$ cat config.mk
export PLATFORM = asap7
export DESIGN_NAME = pixel_assembler
export DESIGN_NICKNAME = d
export VERILOG_FILES = /design/src/rtl/pixel_assembler.sv
export SDC_FILE = /design/constraint.sdc
export NUM_CORES = 1
export LEC_CHECK = 0
export ABC_AREA = 1
export BUFFER_PORTS_ARGS = -buffer_cell BUFx2_ASAP7_75t_R
export CORE_AREA = 1 1 10.5 10.7
export CORNER = BC
export DETAILED_ROUTE_END_ITERATION = 10
export DIE_AREA = 0 0 11.5 11.7
export GPL_TIMING_DRIVEN = 0
export MAX_ROUTING_LAYER = M5
export PLACE_DENSITY = 0.77
export SYNTH_ARGS = -nofsm -noshare
export SYNTH_HDL_FRONTEND = slang
export SYNTH_SLANG_ARGS = --single-unit
$ cat constraint.sdc
# times in ps, capacitances in fF
create_clock -name I_CLK -period 178 [get_ports I_CLK]
set_input_delay 0 -clock I_CLK [delete_from_list [all_inputs] [get_ports I_CLK]]
set_output_delay 0 -clock I_CLK [all_outputs]
set_load 0.5 [all_outputs]
$ cat src/rtl/pixel_assembler.sv
`default_nettype none
// ============================================================================
// Module  : pixel_assembler
// Brief   : Packs a byte-serial R,G,B subpixel stream into {R,G,B} pixels
//           with a one-entry output register and SOF resynchronisation.
// Revision: 1.0
// ============================================================================
module pixel_assembler #(
    parameter int P_PIXEL_DEPTH    = 24,
    parameter int P_SUBPIXEL_DEPTH = P_PIXEL_DEPTH / 3,
    parameter int P_COUNT_WIDTH    = 16
) (
    input  logic                        I_CLK,
    input  logic                        I_RESET,
    input  logic [P_SUBPIXEL_DEPTH-1:0] I_SUBPIXEL,
    input  logic                        I_SUBPIXEL_VALID,
    input  logic                        I_SOF,
    output logic                        O_SUBPIXEL_READY,
    output logic [P_PIXEL_DEPTH-1:0]    O_PIXEL,
    output logic                        O_PIXEL_VALID,
    input  logic                        I_PIXEL_READY,
    output logic [P_COUNT_WIDTH-1:0]    O_PIXEL_COUNT,
    output logic                        O_SYNC_ERR
);

    localparam logic [P_COUNT_WIDTH-1:0] C_COUNT_ONE = P_COUNT_WIDTH'(1);

    typedef enum logic [1:0] {
        S_R = 2'd0,
        S_G = 2'd1,
        S_B = 2'd2
    } state_t;

    state_t                      state_q, state_d;
    logic [P_SUBPIXEL_DEPTH-1:0] r_q, r_d;
    logic [P_SUBPIXEL_DEPTH-1:0] g_q, g_d;
    logic [P_PIXEL_DEPTH-1:0]    pixel_q, pixel_d;
    logic                        pixel_valid_q, pixel_valid_d;
    logic [P_COUNT_WIDTH-1:0]    count_q, count_d;
    logic                        sync_err_q, sync_err_d;

    logic                        w_ready;
    logic                        w_accept;
    logic                        w_handoff;

    // B may only enter when the output slot is free or draining this cycle.
    always_comb begin
        w_ready = 1'b0;
        if (I_RESET) begin
            w_ready = (state_q == S_B) ? (!pixel_valid_q || I_PIXEL_READY) : 1'b1;
        end
    end

    assign w_accept  = I_SUBPIXEL_VALID && w_ready;
    assign w_handoff = pixel_valid_q && I_PIXEL_READY;

    always_comb begin
        state_d       = state_q;
        r_d           = r_q;
        g_d           = g_q;
        pixel_d       = pixel_q;
        pixel_valid_d = pixel_valid_q;
        count_d       = count_q;
        sync_err_d    = 1'b0;

        if (w_handoff) begin
            pixel_valid_d = 1'b0;
            count_d       = count_q + C_COUNT_ONE;
        end

        if (w_accept) begin
            if (I_SOF) begin
                // A pixel handed off on the SOF edge is counted after the clear.
                r_d        = I_SUBPIXEL;
                state_d    = S_G;
                sync_err_d = (state_q != S_R);
                count_d    = w_handoff ? C_COUNT_ONE : '0;
            end else begin
                case (state_q)
                    S_R: begin
                        r_d     = I_SUBPIXEL;
                        state_d = S_G;
                    end
                    S_G: begin
                        g_d     = I_SUBPIXEL;
                        state_d = S_B;
                    end
                    S_B: begin
                        pixel_d       = {r_q, g_q, I_SUBPIXEL};
                        pixel_valid_d = 1'b1;
                        state_d       = S_R;
                    end
                    default: state_d = S_R;
                endcase
            end
        end
    end

    always_ff @(posedge I_CLK) begin
        if (!I_RESET) begin
            state_q       <= S_R;
            r_q           <= '0;
            g_q           <= '0;
            pixel_q       <= '0;
            pixel_valid_q <= 1'b0;
            count_q       <= '0;
            sync_err_q    <= 1'b0;
        end else begin
            state_q       <= state_d;
            r_q           <= r_d;
            g_q           <= g_d;
            pixel_q       <= pixel_d;
            pixel_valid_q <= pixel_valid_d;
            count_q       <= count_d;
            sync_err_q    <= sync_err_d;
        end
    end

    assign O_SUBPIXEL_READY = w_ready;
    assign O_PIXEL          = pixel_q;
    assign O_PIXEL_VALID    = pixel_valid_q;
    assign O_PIXEL_COUNT    = count_q;
    assign O_SYNC_ERR       = sync_err_q;

endmodule
`default_nettype wire

-- Yosys cells after proc, flatten, opt, wreduce, memory -nomap -nowiden
Cells that the tools add are included.
- add/sub/neg operators: 1
- eq/ne operators: 2
- mux-type cells: 14
- bitwise gates (word level): 1
- reduce and logical (&&, ||, !) cells: 11
- operators by type and width (cell ; count):
    $mux 16 ; 3
    $add 16x1->16 const B ; 1
    $mux 8 ; 2
    $reduce_and 3->1 ; 3
    $mux 1 ; 7
    $pmux 2 s2 ; 1
    $reduce_bool 2->1 ; 2
    $eq 2x1->1 const B ; 1
    $eq 2x2->1 const B ; 1
    $logic_and 1x1->1 ; 2
    $logic_not 2->1 ; 1
    $mux 2 ; 1
    $reduce_and 2->1 ; 1
    $logic_not 1->1 ; 1
    $logic_or 1x1->1 ; 1
    $not 1->1 ; 1
- bits in registers: 60
- bits of input ports: 13
- output and inout port bits: 43
- word-level logic and storage cells: 36

-- Depth between registers and ports, before layout
Gate-level depths: netlist of run 1.
- depth in word-level cells: 6
- depth in mapped cells: 9
- depth with buffers taken out: 9

-- Least setup slack after synthesis of run 1
No wires, ideal clock.
- kind: reg-to-reg
- start point: reg state_q[1]
- end point: reg pixel_q[18], in the netlist O_PIXEL[18]
- arrival time: 166.3 ps
- setup slack: -3.6 ps
- stages on the path, launching flop included: 10
- buffers on the path: 2
- cell sequence: DFFHQNx1 -> INVx2 -> NAND2x1 -> OAI21x1 -> NOR2x2 -> NAND2x2 -> BUFx6f -> BUFx12f -> OAI21x1 -> NOR2x2
- word-level cells in the longest chain between the ends: 5
- RTL lines (element ; line ; source):
    start, declared ; 34 ; state_t state_q, state_d;
    start signal, assigned ; 109 ; state_q <= state_d;
    $eq 2x2->1 (*) ; 50, 79 ;
    $mux 1 ; 50 ; w_ready = (state_q == S_B) ? (!pixel_valid_q || I_PIXEL_READY) : 1'b1;
    $mux 1 ; 49 ; if (I_RESET) begin
    $logic_and 1x1->1 ; 54 ; assign w_accept = I_SUBPIXEL_VALID && w_ready;
    $reduce_and 3->1 (no source line) (*) ; -- ;
    end signal, assigned ; 112 ; pixel_q <= pixel_d;
    end, declared ; 37 ; logic [P_PIXEL_DEPTH-1:0] pixel_q, pixel_d;
Mark *: on every way between the ends. The rest lies on a longest branch, timed or not.
A chain may end at the register's enable or synchronous reset.

-- Worst setup path in the final report of run 1
- start point: reg pixel_valid_q, in the netlist O_PIXEL_VALID
- end point: reg g_q[0]
- word-level cells in the longest chain between the ends: 6
- RTL lines (element ; line ; source):
    start, declared ; 38 ; logic pixel_valid_q, pixel_valid_d;
    start signal, assigned ; 113 ; pixel_valid_q <= pixel_valid_d;
    $logic_not 1->1 ; 50 ;
    $logic_or 1x1->1 ; 50 ;
    $mux 1 ; 50 ;
    $mux 1 ; 49 ;
    $logic_and 1x1->1 ; 54 ;
    $reduce_and 3->1 (no source line) ; -- ;
    end signal, assigned ; 111 ; g_q <= g_d;
    end, declared ; 36 ; logic [P_SUBPIXEL_DEPTH-1:0] g_q, g_d;
No other way between the ends.

==> metrics, run 1 <==
Crit. End Element=register; number of search-and-repair iterations in the first detailed-routing pass=3; Synth top area share=0.383; aggregate global routing overflow=0; Root Buffer=BUFx2; RR Endpoint=g_q[0]; boundary pin count=56; Post-Synthesis Cells=360; number of storage elements in the synthesis netlist=60; Starting DRT DRC Count=28; vias per inst=5.61; commonest register cell after synthesis=DFFHQNx1; Finish-stage setup viols=0; global routing usage summed across all routing layers=0.0973; area of the mapped netlist=45.7 µm²; setup slack of the worst register-to-register path=0.1 ps; via count of the first global-routing pass=3078; Crit-path slowest cell=DFFHQNx2; fmax=between 5000 and 6000 MHz; TritonCTS buffer count=9; core outline area=approximately 89 µm²; top area cells in the synthesized netlist=DFFHQNx1, OAI21x1, NOR2x1, AND2x2, INVx1; standard-cell row count=35; dpl hpwl=557 µm; floorplan die height=11.7 µm; starting density of the core=0.512; deepest clock path buffer count=2; share of synthesized registers carrying an async set or reset=0; Synth top cells by count=INVx1, DFFHQNx1, NOR2x1, OAI21x1, AND2x2; worst path cell trace=INVx4 -> NAND2x2 -> OAI21x1 -> NOR2x2 -> BUFx6f -> NAND2x2 -> BUFx6f -> OAI21x1 -> NOR2x1; Layout Skew=4.03 ps; average footprint of a synthesized cell=0.127 µm²; Worst Reg-to-Reg Cells=9; TritonCTS clock tree=built; cell with the most instances after synthesis=INVx1; number of fill cells in the layout=478; worst setup slack after layout=0.148 ps; nature of the critical path startpoint=register; die span in x=11.5 µm; worst slew margin relative to its limit=0.839; Worst Max-Slew Pin Slew=51.5 ps; path class of the lowest-slack min-delay path=primary input to register; H-tree levels=3; final core utilization=0.659; ratio of cells with drive above 1 in the final layout=0.460; Critical Path Max Stage Delay=about 55 ps; Clock Pin Slew Worst Setup and Hold Paths=24 ps; source-to-sink clock delay at the later pin of the worst-skew pair=46 ps; endpoint of the worst setup timing path=g_q[0]; top fanout value on the critical path=5; Buffers on Ports=54; cell type with the highest aggregate area in the netlist=DFFHQNx1; number of nets in the final layout=~500; post-synth cell types=26; unrepaired setup endpoints after global routing=true; required time of the critical path=215 ps; global-route wire length before repair=between 1000 and 1500 µm; worst setup path class=register to register; number of clock sinks seen by CTS=60; VDD IR-drop max=6.64 mV; worst hold path startpoint=I_RESET; DRT Wirelength=788 µm; crit path from=O_PIXEL_VALID; number of nets produced by synthesis=373; FF-to-FF Start=O_PIXEL_VALID; overall power=1.09 mW; family with the most delay on the worst path=flip-flops; Power per Cell Area=18600 mW/mm²; maximum number of pins on one net before global-route repair=11; DR DRC count=0; buffers and inverters on the worst path=3; final hold violations=0; Maximum Capacitance Violations=0; worst slack after detailed placement=-17.1 ps; Layout Area Growth over Synthesis=28.7%; arrival time at the worst endpoint=215 ps; Sum Neg Setup Slack=0 ps; number of pins exceeding their max-slew limit in the final report=0; static leakage power=roughly 39 nW; average wire per standard cell=1.41 µm; vias after detailed routing=3123; die area=135 µm²; final weighted congestion in routability-driven placement=between 0.5 and 0.6; status=finished clean; Yosys warnings=1; crit share post-route=0.999; number of nets still failing antenna checks after routing=0; number of cells on the critical path=9; Antenna Diode Count=0; part of the Yosys area used for sequential elements=0.383; final worst path period need=178 ps
[through the flow]
stage	cells	instance area, µm²	hold slack [ps]
finish	557	58.9	2.06
global placement	484	51.7	17.0
detailed placement	484	51.7	17.5
global route	557	58.9	0.541
CTS	551	57.9	1.66
floorplan	360	45.8	2.60
[tightest hold or removal path: stages]
cell and delay [ps]:
BUFx2 10, BUFx2 13, BUFx6f 14, NAND2x2 14, AOI21x1 8
[state kept, by name, indices dropped and copies added, names as in the netlist]
signal         count
r_q                8
O_PIXEL           24
O_PIXEL_VALID      1
O_SYNC_ERR         1
state_q            2
O_PIXEL_COUNT     16
g_q                8
[power by group]
part           internal, mW  switching (mW)  total (mW)
Sequential            0.515         0.00471       0.519
Clock                 0.253           0.196       0.449
Combinational        0.0574          0.0672       0.125
[timing repair]
item                                    4_1_cts  5_1_grt
hold buffers                                 37        0
endpoints found under the hold margin        60        0
cloned                                        1        3
resized for setup                             3       10
setup buffers                                13        3
pin swaps                                     9       24
endpoints found under the setup margin       41       43
[layer usage]
layer	wire (µm)	track usage	vias up
M5	36	0.0347	0
M4	50	0.0162	42
M2	332	0.170	1618
M7	0	-	-
M3	367	0.145	130
M1	-	-	1333
M6	0	-	0
[how the worst min path moves through the flow]
| stage | to | slack [ps] | cells past startpoint |
|---|---|---|---|
| 2_1_floorplan | g_q[1] | 3 | 2 |
| 3_3_place_gp | O_PIXEL[4] | 17 | 3 |
| 3_5_place_dp | O_PIXEL[5] | 17 | 3 |
| 4_1_cts | O_PIXEL_COUNT[3] | 2 | 5 |
| 5_1_grt | O_PIXEL_COUNT[11] | 0.5 | 5 |
| 6_report | O_PIXEL_COUNT[11] | 2 | 5 |
[cells in the final DEF, fill, tap and decap left out, types with 2 or more instances in the layout]
master / count
BUFx3: 15
BUFx8: 2
NAND2x1: 12
BUFx12: 2
INVx1: 63
NOR2x1: 53
XOR2x2: 3
AND3x1: 5
INVx2: 6
AND4x1: 3
INVx3: 3
DFFHQNx1: 59
NOR3x1: 7
AO31x2: 2
NOR2x2: 15
BUFx6f: 11
NAND2x2: 7
BUFx2: 101
OA21x2: 5
NAND3x1: 4
OAI21x1: 43
AOI21x1: 10
BUFx4f: 3
AND2x2: 42
AO21x1: 4
[final cells by class]
class	instances	area (µm²)	share of cell area
buffer	12	1.72	0.0292
clock buffer	15	1.87	0.0317
clock inverter	1	0.0729	0.00124
inverter	72	3.34	0.0567
multi-input combinational	217	23.6	0.402
sequential	60	17.5	0.297
tap	70	2.04	0.0347
timing repair buffer	110	8.68	0.147
[cells by family after synthesis]
family                 synth area share
flip-flops                        0.383
XOR/XNOR                         0.0105
AND/OR/NAND/NOR                   0.332
AO/OA/AOI/OAI                     0.164
buffers and inverters             0.110
(Power assumes the default switching activity.)
==> inputs of run 2 (changes only) <==
--- a/config.mk
+++ b/config.mk
@@ -14,6 +14,7 @@
 export GPL_TIMING_DRIVEN = 0
 export MAX_ROUTING_LAYER = M5
 export PLACE_DENSITY = 0.77
+export RECOVER_POWER = 100
 export SYNTH_ARGS = -nofsm -noshare
 export SYNTH_HDL_FRONTEND = slang
 export SYNTH_SLANG_ARGS = --single-unit
==> run 2 against run 1 <==
  * Core utilization is essentially flat
  * Critical path type unchanged
  * Clock-buffer cell count unchanged
  * Design area about the same
  * Final cell count unchanged
  * Setup slack stayed put
  * Register-to-register slack hardly changed
  * Non-clock buffer count unchanged
  * Sequential power barely moved
  * Maximum frequency stayed put
  * Total power unchanged
  * Clock power barely moved
  * Clock skew unchanged
==> metrics, run 2 (synthesis gave the netlist of run 1 again) <==
via count of the first global-routing pass=3078 (unchanged); fmax=5620 MHz (unchanged); global-route wire length before repair=1320 µm (unchanged); die area=135 µm² (unchanged); Clock Pin Slew Worst Setup and Hold Paths=24 ps (about the same); most frequent standard cell in the layout excluding fill and tap cells=BUFx2; ratio of cells with drive above 1 in the final layout=0.456 (-0.00411); DR DRC count=0 (unchanged); setup slack of the worst register-to-register path=0.1 ps (about the same); Finish-stage setup viols=0 (unchanged); part of the total power dissipated in the clock network=0.411 (about the same); commonest non-fill, non-tap cells in the layout=BUFx2, INVx1, DFFHQNx1; status=finished clean; number of pins exceeding their max-slew limit in the final report=0 (unchanged); TritonCTS buffer count=9 (unchanged); net switching fraction of the power=0.245 (unchanged); static leakage power=38.6 nW (-0.10%); routed wire length on M4=50 µm (unchanged); final weighted congestion in routability-driven placement=0.565 (unchanged); worst setup path class=register to register; number of search-and-repair iterations in the first detailed-routing pass=3 (unchanged); final worst path period need=178 ps (unchanged); required time of the critical path=215 ps (about the same); Maximum Capacitance Violations=0 (unchanged); number of cells on the critical path=9 (unchanged); Buffers on Ports=54 (unchanged); VDD IR-drop max=6.64 mV (unchanged); vias after detailed routing=3123 (unchanged); maximum number of pins on one net before global-route repair=11 (unchanged); total placed instance area=51.7 µm² (unchanged); source-to-sink clock delay at the later pin of the worst-skew pair=46 ps (about the same); crit share post-route=0.999 (unchanged); vias per inst=5.61 (unchanged); DRT Wirelength=788 µm (unchanged); standard-cell row count=35 (unchanged); path class of the lowest-slack min-delay path=primary input to register; Antenna Diode Count=0 (unchanged); dpl hpwl=557 µm (unchanged); number of clock sinks seen by CTS=60 (unchanged); global routing usage summed across all routing layers=0.0973 (unchanged); deepest clock path buffer count=2 (unchanged); Power per Cell Area=18600 mW/mm² (about the same); aggregate global routing overflow=0 (unchanged); Starting DRT DRC Count=28 (unchanged); wl on M2=332 µm (unchanged); combinational group share of total power=0.114 (about the same); unrepaired setup endpoints after global routing=true; FF-to-FF Start=O_PIXEL_VALID; top fanout value on the critical path=5 (unchanged); Crit-path slowest cell=DFFHQNx2; buffers and inverters on the worst path=3 (unchanged); worst slew margin relative to its limit=0.839 (unchanged); floorplan die height=11.7 µm (unchanged); Worst Reg-to-Reg Cells=9 (unchanged); crit path from=O_PIXEL_VALID; Layout Area Growth over Synthesis=28.7% (about the same); starting density of the core=0.512 (unchanged); TritonCTS clock tree=built; WL M3=367 µm (unchanged); sequential power share=0.475 (about the same); nature of the critical path startpoint=register; average wire per standard cell=1.41 µm (unchanged); Crit. End Element=register; arrival time at the worst endpoint=215 ps (about the same); Root Buffer=BUFx2; number of flip-flops under the largest register name=24 (unchanged); number of nets still failing antenna checks after routing=0 (unchanged); power spent charging and discharging nets=267 µW (unchanged); Worst Max-Slew Pin Slew=51.5 ps (unchanged); internal power consumption=825 µW (unchanged); number of nets in the final layout=495 (unchanged); RR Endpoint=g_q[0]; Sum Neg Setup Slack=0 ps (unchanged); endpoint of the worst setup timing path=g_q[0]; family with the most delay on the worst path=flip-flops; H-tree levels=3 (unchanged); final non-filler cell area=58.8 µm² (about the same); die span in x=11.5 µm (unchanged); boundary pin count=56 (unchanged); Layout Skew=4.03 ps (unchanged); core outline area=89.3 µm² (unchanged); final hold violations=0 (unchanged); Critical Path Max Stage Delay=55 ps (about the same); worst path cell trace=INVx4 -> NAND2x2 -> OAI21x1 -> NOR2x2 -> BUFx6f -> NAND2x2 -> BUFx6f -> OAI21x1 -> NOR2x1
run 2: cell count changes in the layout (fill, tap and decap cells not counted):
cell / delta
INVx2: -2
INVx1: +2
run 2: cell type report:
cell class                      count  area, µm²
Buffer                             12       1.72
Clock buffer                       15       1.87
Clock inverter                      1     0.0729
Fill cell                         480       30.5
Inverter                           72       3.31
Multi-Input combinational cell    217       23.6
Sequential cell                    60       17.5
Tap cell                           70       2.04
Timing Repair Buffer              110       8.68
run 2: per-stage QoR:
step	worst slack (ps)	hold WS (ps)	cells	power (mW)	util
after floorplan	-3.18	2.60	360	0.617	-
after global placement	-14.7	17.0	484	0.636	0.579
after detailed placement	-17.1	17.5	484	0.636	0.579
after CTS	0.0545	1.66	551	1.09	0.648
after global routing	-5.15	0.541	557	1.12	0.659
final	0.148	2.06	557	1.09	0.659
run 2: worst reg2reg max path, delay by kind of cell, from the launching register on:
family	cells	stage delay, ps
buf+inv	3	47
compound gates	2	23
simple gates	4	45
flops	1	55
run 2: power by group through the flow:
stage / clock [mW] / combinational [mW] / sequential (mW)
detailed placement: 0 / 0.0964 / 0.540
floorplan: 0 / 0.0777 / 0.539
CTS: 0.453 / 0.119 / 0.519
global placement: 0 / 0.0962 / 0.540
finish: 0.449 / 0.125 / 0.519
global route: 0.471 / 0.130 / 0.520
run 2: repair_timing:
| item | CTS | global route |
|---|---|---|
| hold buffers | 37 | 0 |
| setup buffers | 13 | 3 |
| pin swaps | 9 | 24 |
| endpoints found under the setup margin | 41 | 43 |
| hold endpoints to repair | 60 | 0 |
| gates resized for setup | 3 | 10 |
| gates cloned | 1 | 3 |
run 2: metal layers:
layer | part of all wire | GRT usage | vias up
M1 | - | - | 1333
M2 | 0.42 | 0.170 | 1618
M3 | 0.47 | 0.145 | 130
M4 | 0.063 | 0.0162 | 42
M5 | 0.046 | 0.0347 | 0
M6 | 0 | - | 0
M7 | 0 | - | -
run 2: worst min-delay path by stage:
stage | slack [ps] | cells after the start | end | from
after floorplan | 3 | 2 | g_q[1] | I_SUBPIXEL[1]
after global placement | 17 | 3 | O_PIXEL[4] | I_RESET
after detailed placement | 17 | 3 | O_PIXEL[5] | I_RESET
after CTS | 2 | 5 | O_PIXEL_COUNT[3] | I_SUBPIXEL_VALID
after global routing | 0.5 | 5 | O_PIXEL_COUNT[11] | I_RESET
final | 2 | 5 | O_PIXEL_COUNT[11] | I_RESET
==> inputs of run 3 (changes only) <==
--- a/config.mk
+++ b/config.mk
@@ -7,14 +7,15 @@
 export LEC_CHECK = 0
 export ABC_AREA = 1
 export BUFFER_PORTS_ARGS = -buffer_cell BUFx2_ASAP7_75t_R
-export CORE_AREA = 1 1 10.5 10.7
+export CORE_AREA = 1 1 10.1 10.3
 export CORNER = BC
 export DETAILED_ROUTE_END_ITERATION = 10
-export DIE_AREA = 0 0 11.5 11.7
+export DIE_AREA = 0 0 11.1 11.3
 export GPL_TIMING_DRIVEN = 0
 export MAX_ROUTING_LAYER = M5
-export PLACE_DENSITY = 0.77
+export PLACE_DENSITY = 0.8
 export RECOVER_POWER = 100
+export SLEW_MARGIN = 20
 export SYNTH_ARGS = -nofsm -noshare
 export SYNTH_HDL_FRONTEND = slang
 export SYNTH_SLANG_ARGS = --single-unit
==> constraint.sdc (replaced) <==
# times in ps, capacitances in fF
create_clock -name I_CLK -period 170 [get_ports I_CLK]
set_input_delay 0 -clock I_CLK [delete_from_list [all_inputs] [get_ports I_CLK]]
set_output_delay 0 -clock I_CLK [all_outputs]
set_load 0.5 [all_outputs]
==> run 3 against run 2 <==
  * Maximum frequency is 0.45% higher
  * Worst hold slack improved by 2.5 ps
  * Setup slack worse by 7.2 ps
  * Core utilization up 6.6 points
  * Final cell count increased by 1.1%
  * The run now ends with negative setup slack unresolved
==> metrics, run 3 (synthesis gave the netlist of run 1 again) <==
unrepaired setup endpoints after global routing=true; TritonCTS clock tree=built; Worst Max-Slew Pin Slew=53.5 ps (+2.03 ps); final worst path period need=177 ps (-0.796 ps); average wire per standard cell=1.49 µm (+5.6%); dpl hpwl=553 µm (-0.70%); floorplan die height=11.3 µm (-3.4%); global-route wire length before repair=1350 µm (+2.1%); boundary pin count=56 (unchanged); maximum number of pins on one net before global-route repair=13 (+2); required time of the critical path=209 ps (-6 ps); vias after detailed routing=3206 (+2.7%); vias per inst=5.69 (+1.6%); violations in the final reports=negative setup slack; Maximum Capacitance Violations=0 (unchanged); Crit. End Element=register; number of fill cells in the layout=414 (-14%); top fanout value on the critical path=5 (unchanged); wl on M2=334 µm (+0.60%); worst setup path class=register to register; die area=125 µm² (-6.8%); Sequential cell area=17.5 µm² (unchanged); aggregate global routing overflow=0 (unchanged); Layout Skew=3.59 ps (-0.435 ps); number of nets in the final layout=503 (+1.6%); source-to-sink clock delay at the later pin of the worst-skew pair=47 ps (about the same); die span in x=11.1 µm (-3.5%); Buffers on Ports=54 (unchanged); global routing usage summed across all routing layers=0.110 (+0.0127); final standard cell count with taps included and fillers excluded=563 (+1.1%); number of clock sinks seen by CTS=60 (unchanged); deepest clock path buffer count=2 (unchanged); routed wire length on M4=60 µm (+20%); status=finished, violations left; Finish-stage setup viols=35 (+35); overall power=1.01 mW (-7.4%); crit share post-route=1.04 (+0.0423); WL M3=409 µm (+11%); final non-filler cell area=60.3 µm² (+2.5%); total placed instance area=51.8 µm² (+0.14%); most frequent standard cell in the layout excluding fill and tap cells=BUFx2; final weighted congestion in routability-driven placement=0.543 (-3.9%); DRT Wirelength=841 µm (+6.7%); number of nets still failing antenna checks after routing=0 (unchanged); path class of the lowest-slack min-delay path=primary input to register; static leakage power=42.9 nW (+11%); arrival time at the worst endpoint=216 ps (about the same); commonest non-fill, non-tap cells in the layout=BUFx2, INVx1, DFFHQNx1; worst hold slack=4.53 ps (+2.47 ps); standard-cell row count=34 (-2.9%); final hold violations=0 (unchanged); Root Buffer=BUFx2; fmax=5650 MHz (+0.45%); Antenna Diode Count=0 (unchanged); Placed Instances=482 (-0.41%); number of flip-flops under the largest register name=24 (unchanged); starting density of the core=0.549 (+0.0370); combined area of the multi-input logic cells=23.7 µm² (+0.31%); worst slack after detailed placement=-21.9 ps (-4.73 ps); Starting DRT DRC Count=31 (+11%); VDD IR-drop max=4.36 mV (-34%); DR DRC count=0 (unchanged); number of pins exceeding their max-slew limit in the final report=0 (unchanged); core outline area=83.3 µm² (-6.7%); Power per Cell Area=16800 mW/mm² (-9.7%); H-tree levels=3 (unchanged); TritonCTS buffer count=9 (unchanged); ratio of cells with drive above 1 in the final layout=0.463 (+0.00677); Layout Area Growth over Synthesis=31.9%; worst slew margin relative to its limit=0.833 (-0.00634); Clock Pin Slew Worst Setup and Hold Paths=27 ps (+3 ps); worst setup slack after layout=-7.06 ps (-7.20 ps); number of search-and-repair iterations in the first detailed-routing pass=3 (unchanged); nature of the critical path startpoint=register; via count of the first global-routing pass=3097 (+0.62%)
-- run 3: area by class of cell --
cell class              count  share of cell area
plain buffers              12              0.0343
repair buffers            119               0.170
well taps                  68              0.0329
flip-flops and latches     60               0.290
clock inverters             7              0.0135
inverters                  72              0.0551
multi-input cells         216               0.393
clock buffers               9              0.0109
-- run 3: critical path, cell delays in order (launching register included) --
cell      delay, ps
DFFHQNx2         52
INVx4             9
NAND2x2           7
OAI21x1          15
NOR2x2           16
BUFx6f           16
NAND2x2           8
BUFx6f           14
BUFx12f          12
OAI21x1           9
NOR2x1            9
-- run 3: power breakdown --
group / switching, mW / internal (mW) / leakage [nW]
Clock: 0.235 / 0.0996 / 0.844
Sequential: 0.00532 / 0.539 / 9.92
Combinational: 0.0699 / 0.0624 / 32.1
Total: 0.311 / 0.701 / 42.9
-- run 3: per-layer routing --
metal | global-route usage | vias up | part of all wire
M3 | 0.167 | 149 | 0.49
M1 | - | 1348 | -
M4 | 0.0258 | 43 | 0.071
M2 | 0.183 | 1666 | 0.40
M5 | 0.0365 | 0 | 0.044
M6 | - | 0 | 0
M7 | - | - | 0
-- run 3: worst paths after layout --
| kind | from | endpoint | slack, ps | cells after the start |
|---|---|---|---|---|
| worst max register to register | O_PIXEL_VALID | r_q[6] | -7 | 10 |
| worst min register to register | r_q[0] | O_PIXEL[16] | 44 | 3 |
| worst min-delay path | I_RESET | O_PIXEL[4] | 5 | 6 |
| worst max-delay path | O_PIXEL_VALID | r_q[6] | -7 | 10 |
-- run 3: metrics by stage --
step	TNS, ps	util
floorplan	-156	-
global placement	-505	0.622
detailed placement	-638	0.622
CTS	-366	0.707
global route	-448	0.724
finish	-127	0.724
-- run 3: what timing repair did --
| action | CTS | global route |
|---|---|---|
| endpoints found under the setup margin | 47 | 55 |
| gates cloned | 2 | 2 |
| gates resized for setup | 19 | 13 |
| setup buffers | 17 | 6 |
| pin swaps | 20 | 23 |
| endpoints found under the hold margin | 60 | 1 |
| hold buffers | 37 | 1 |
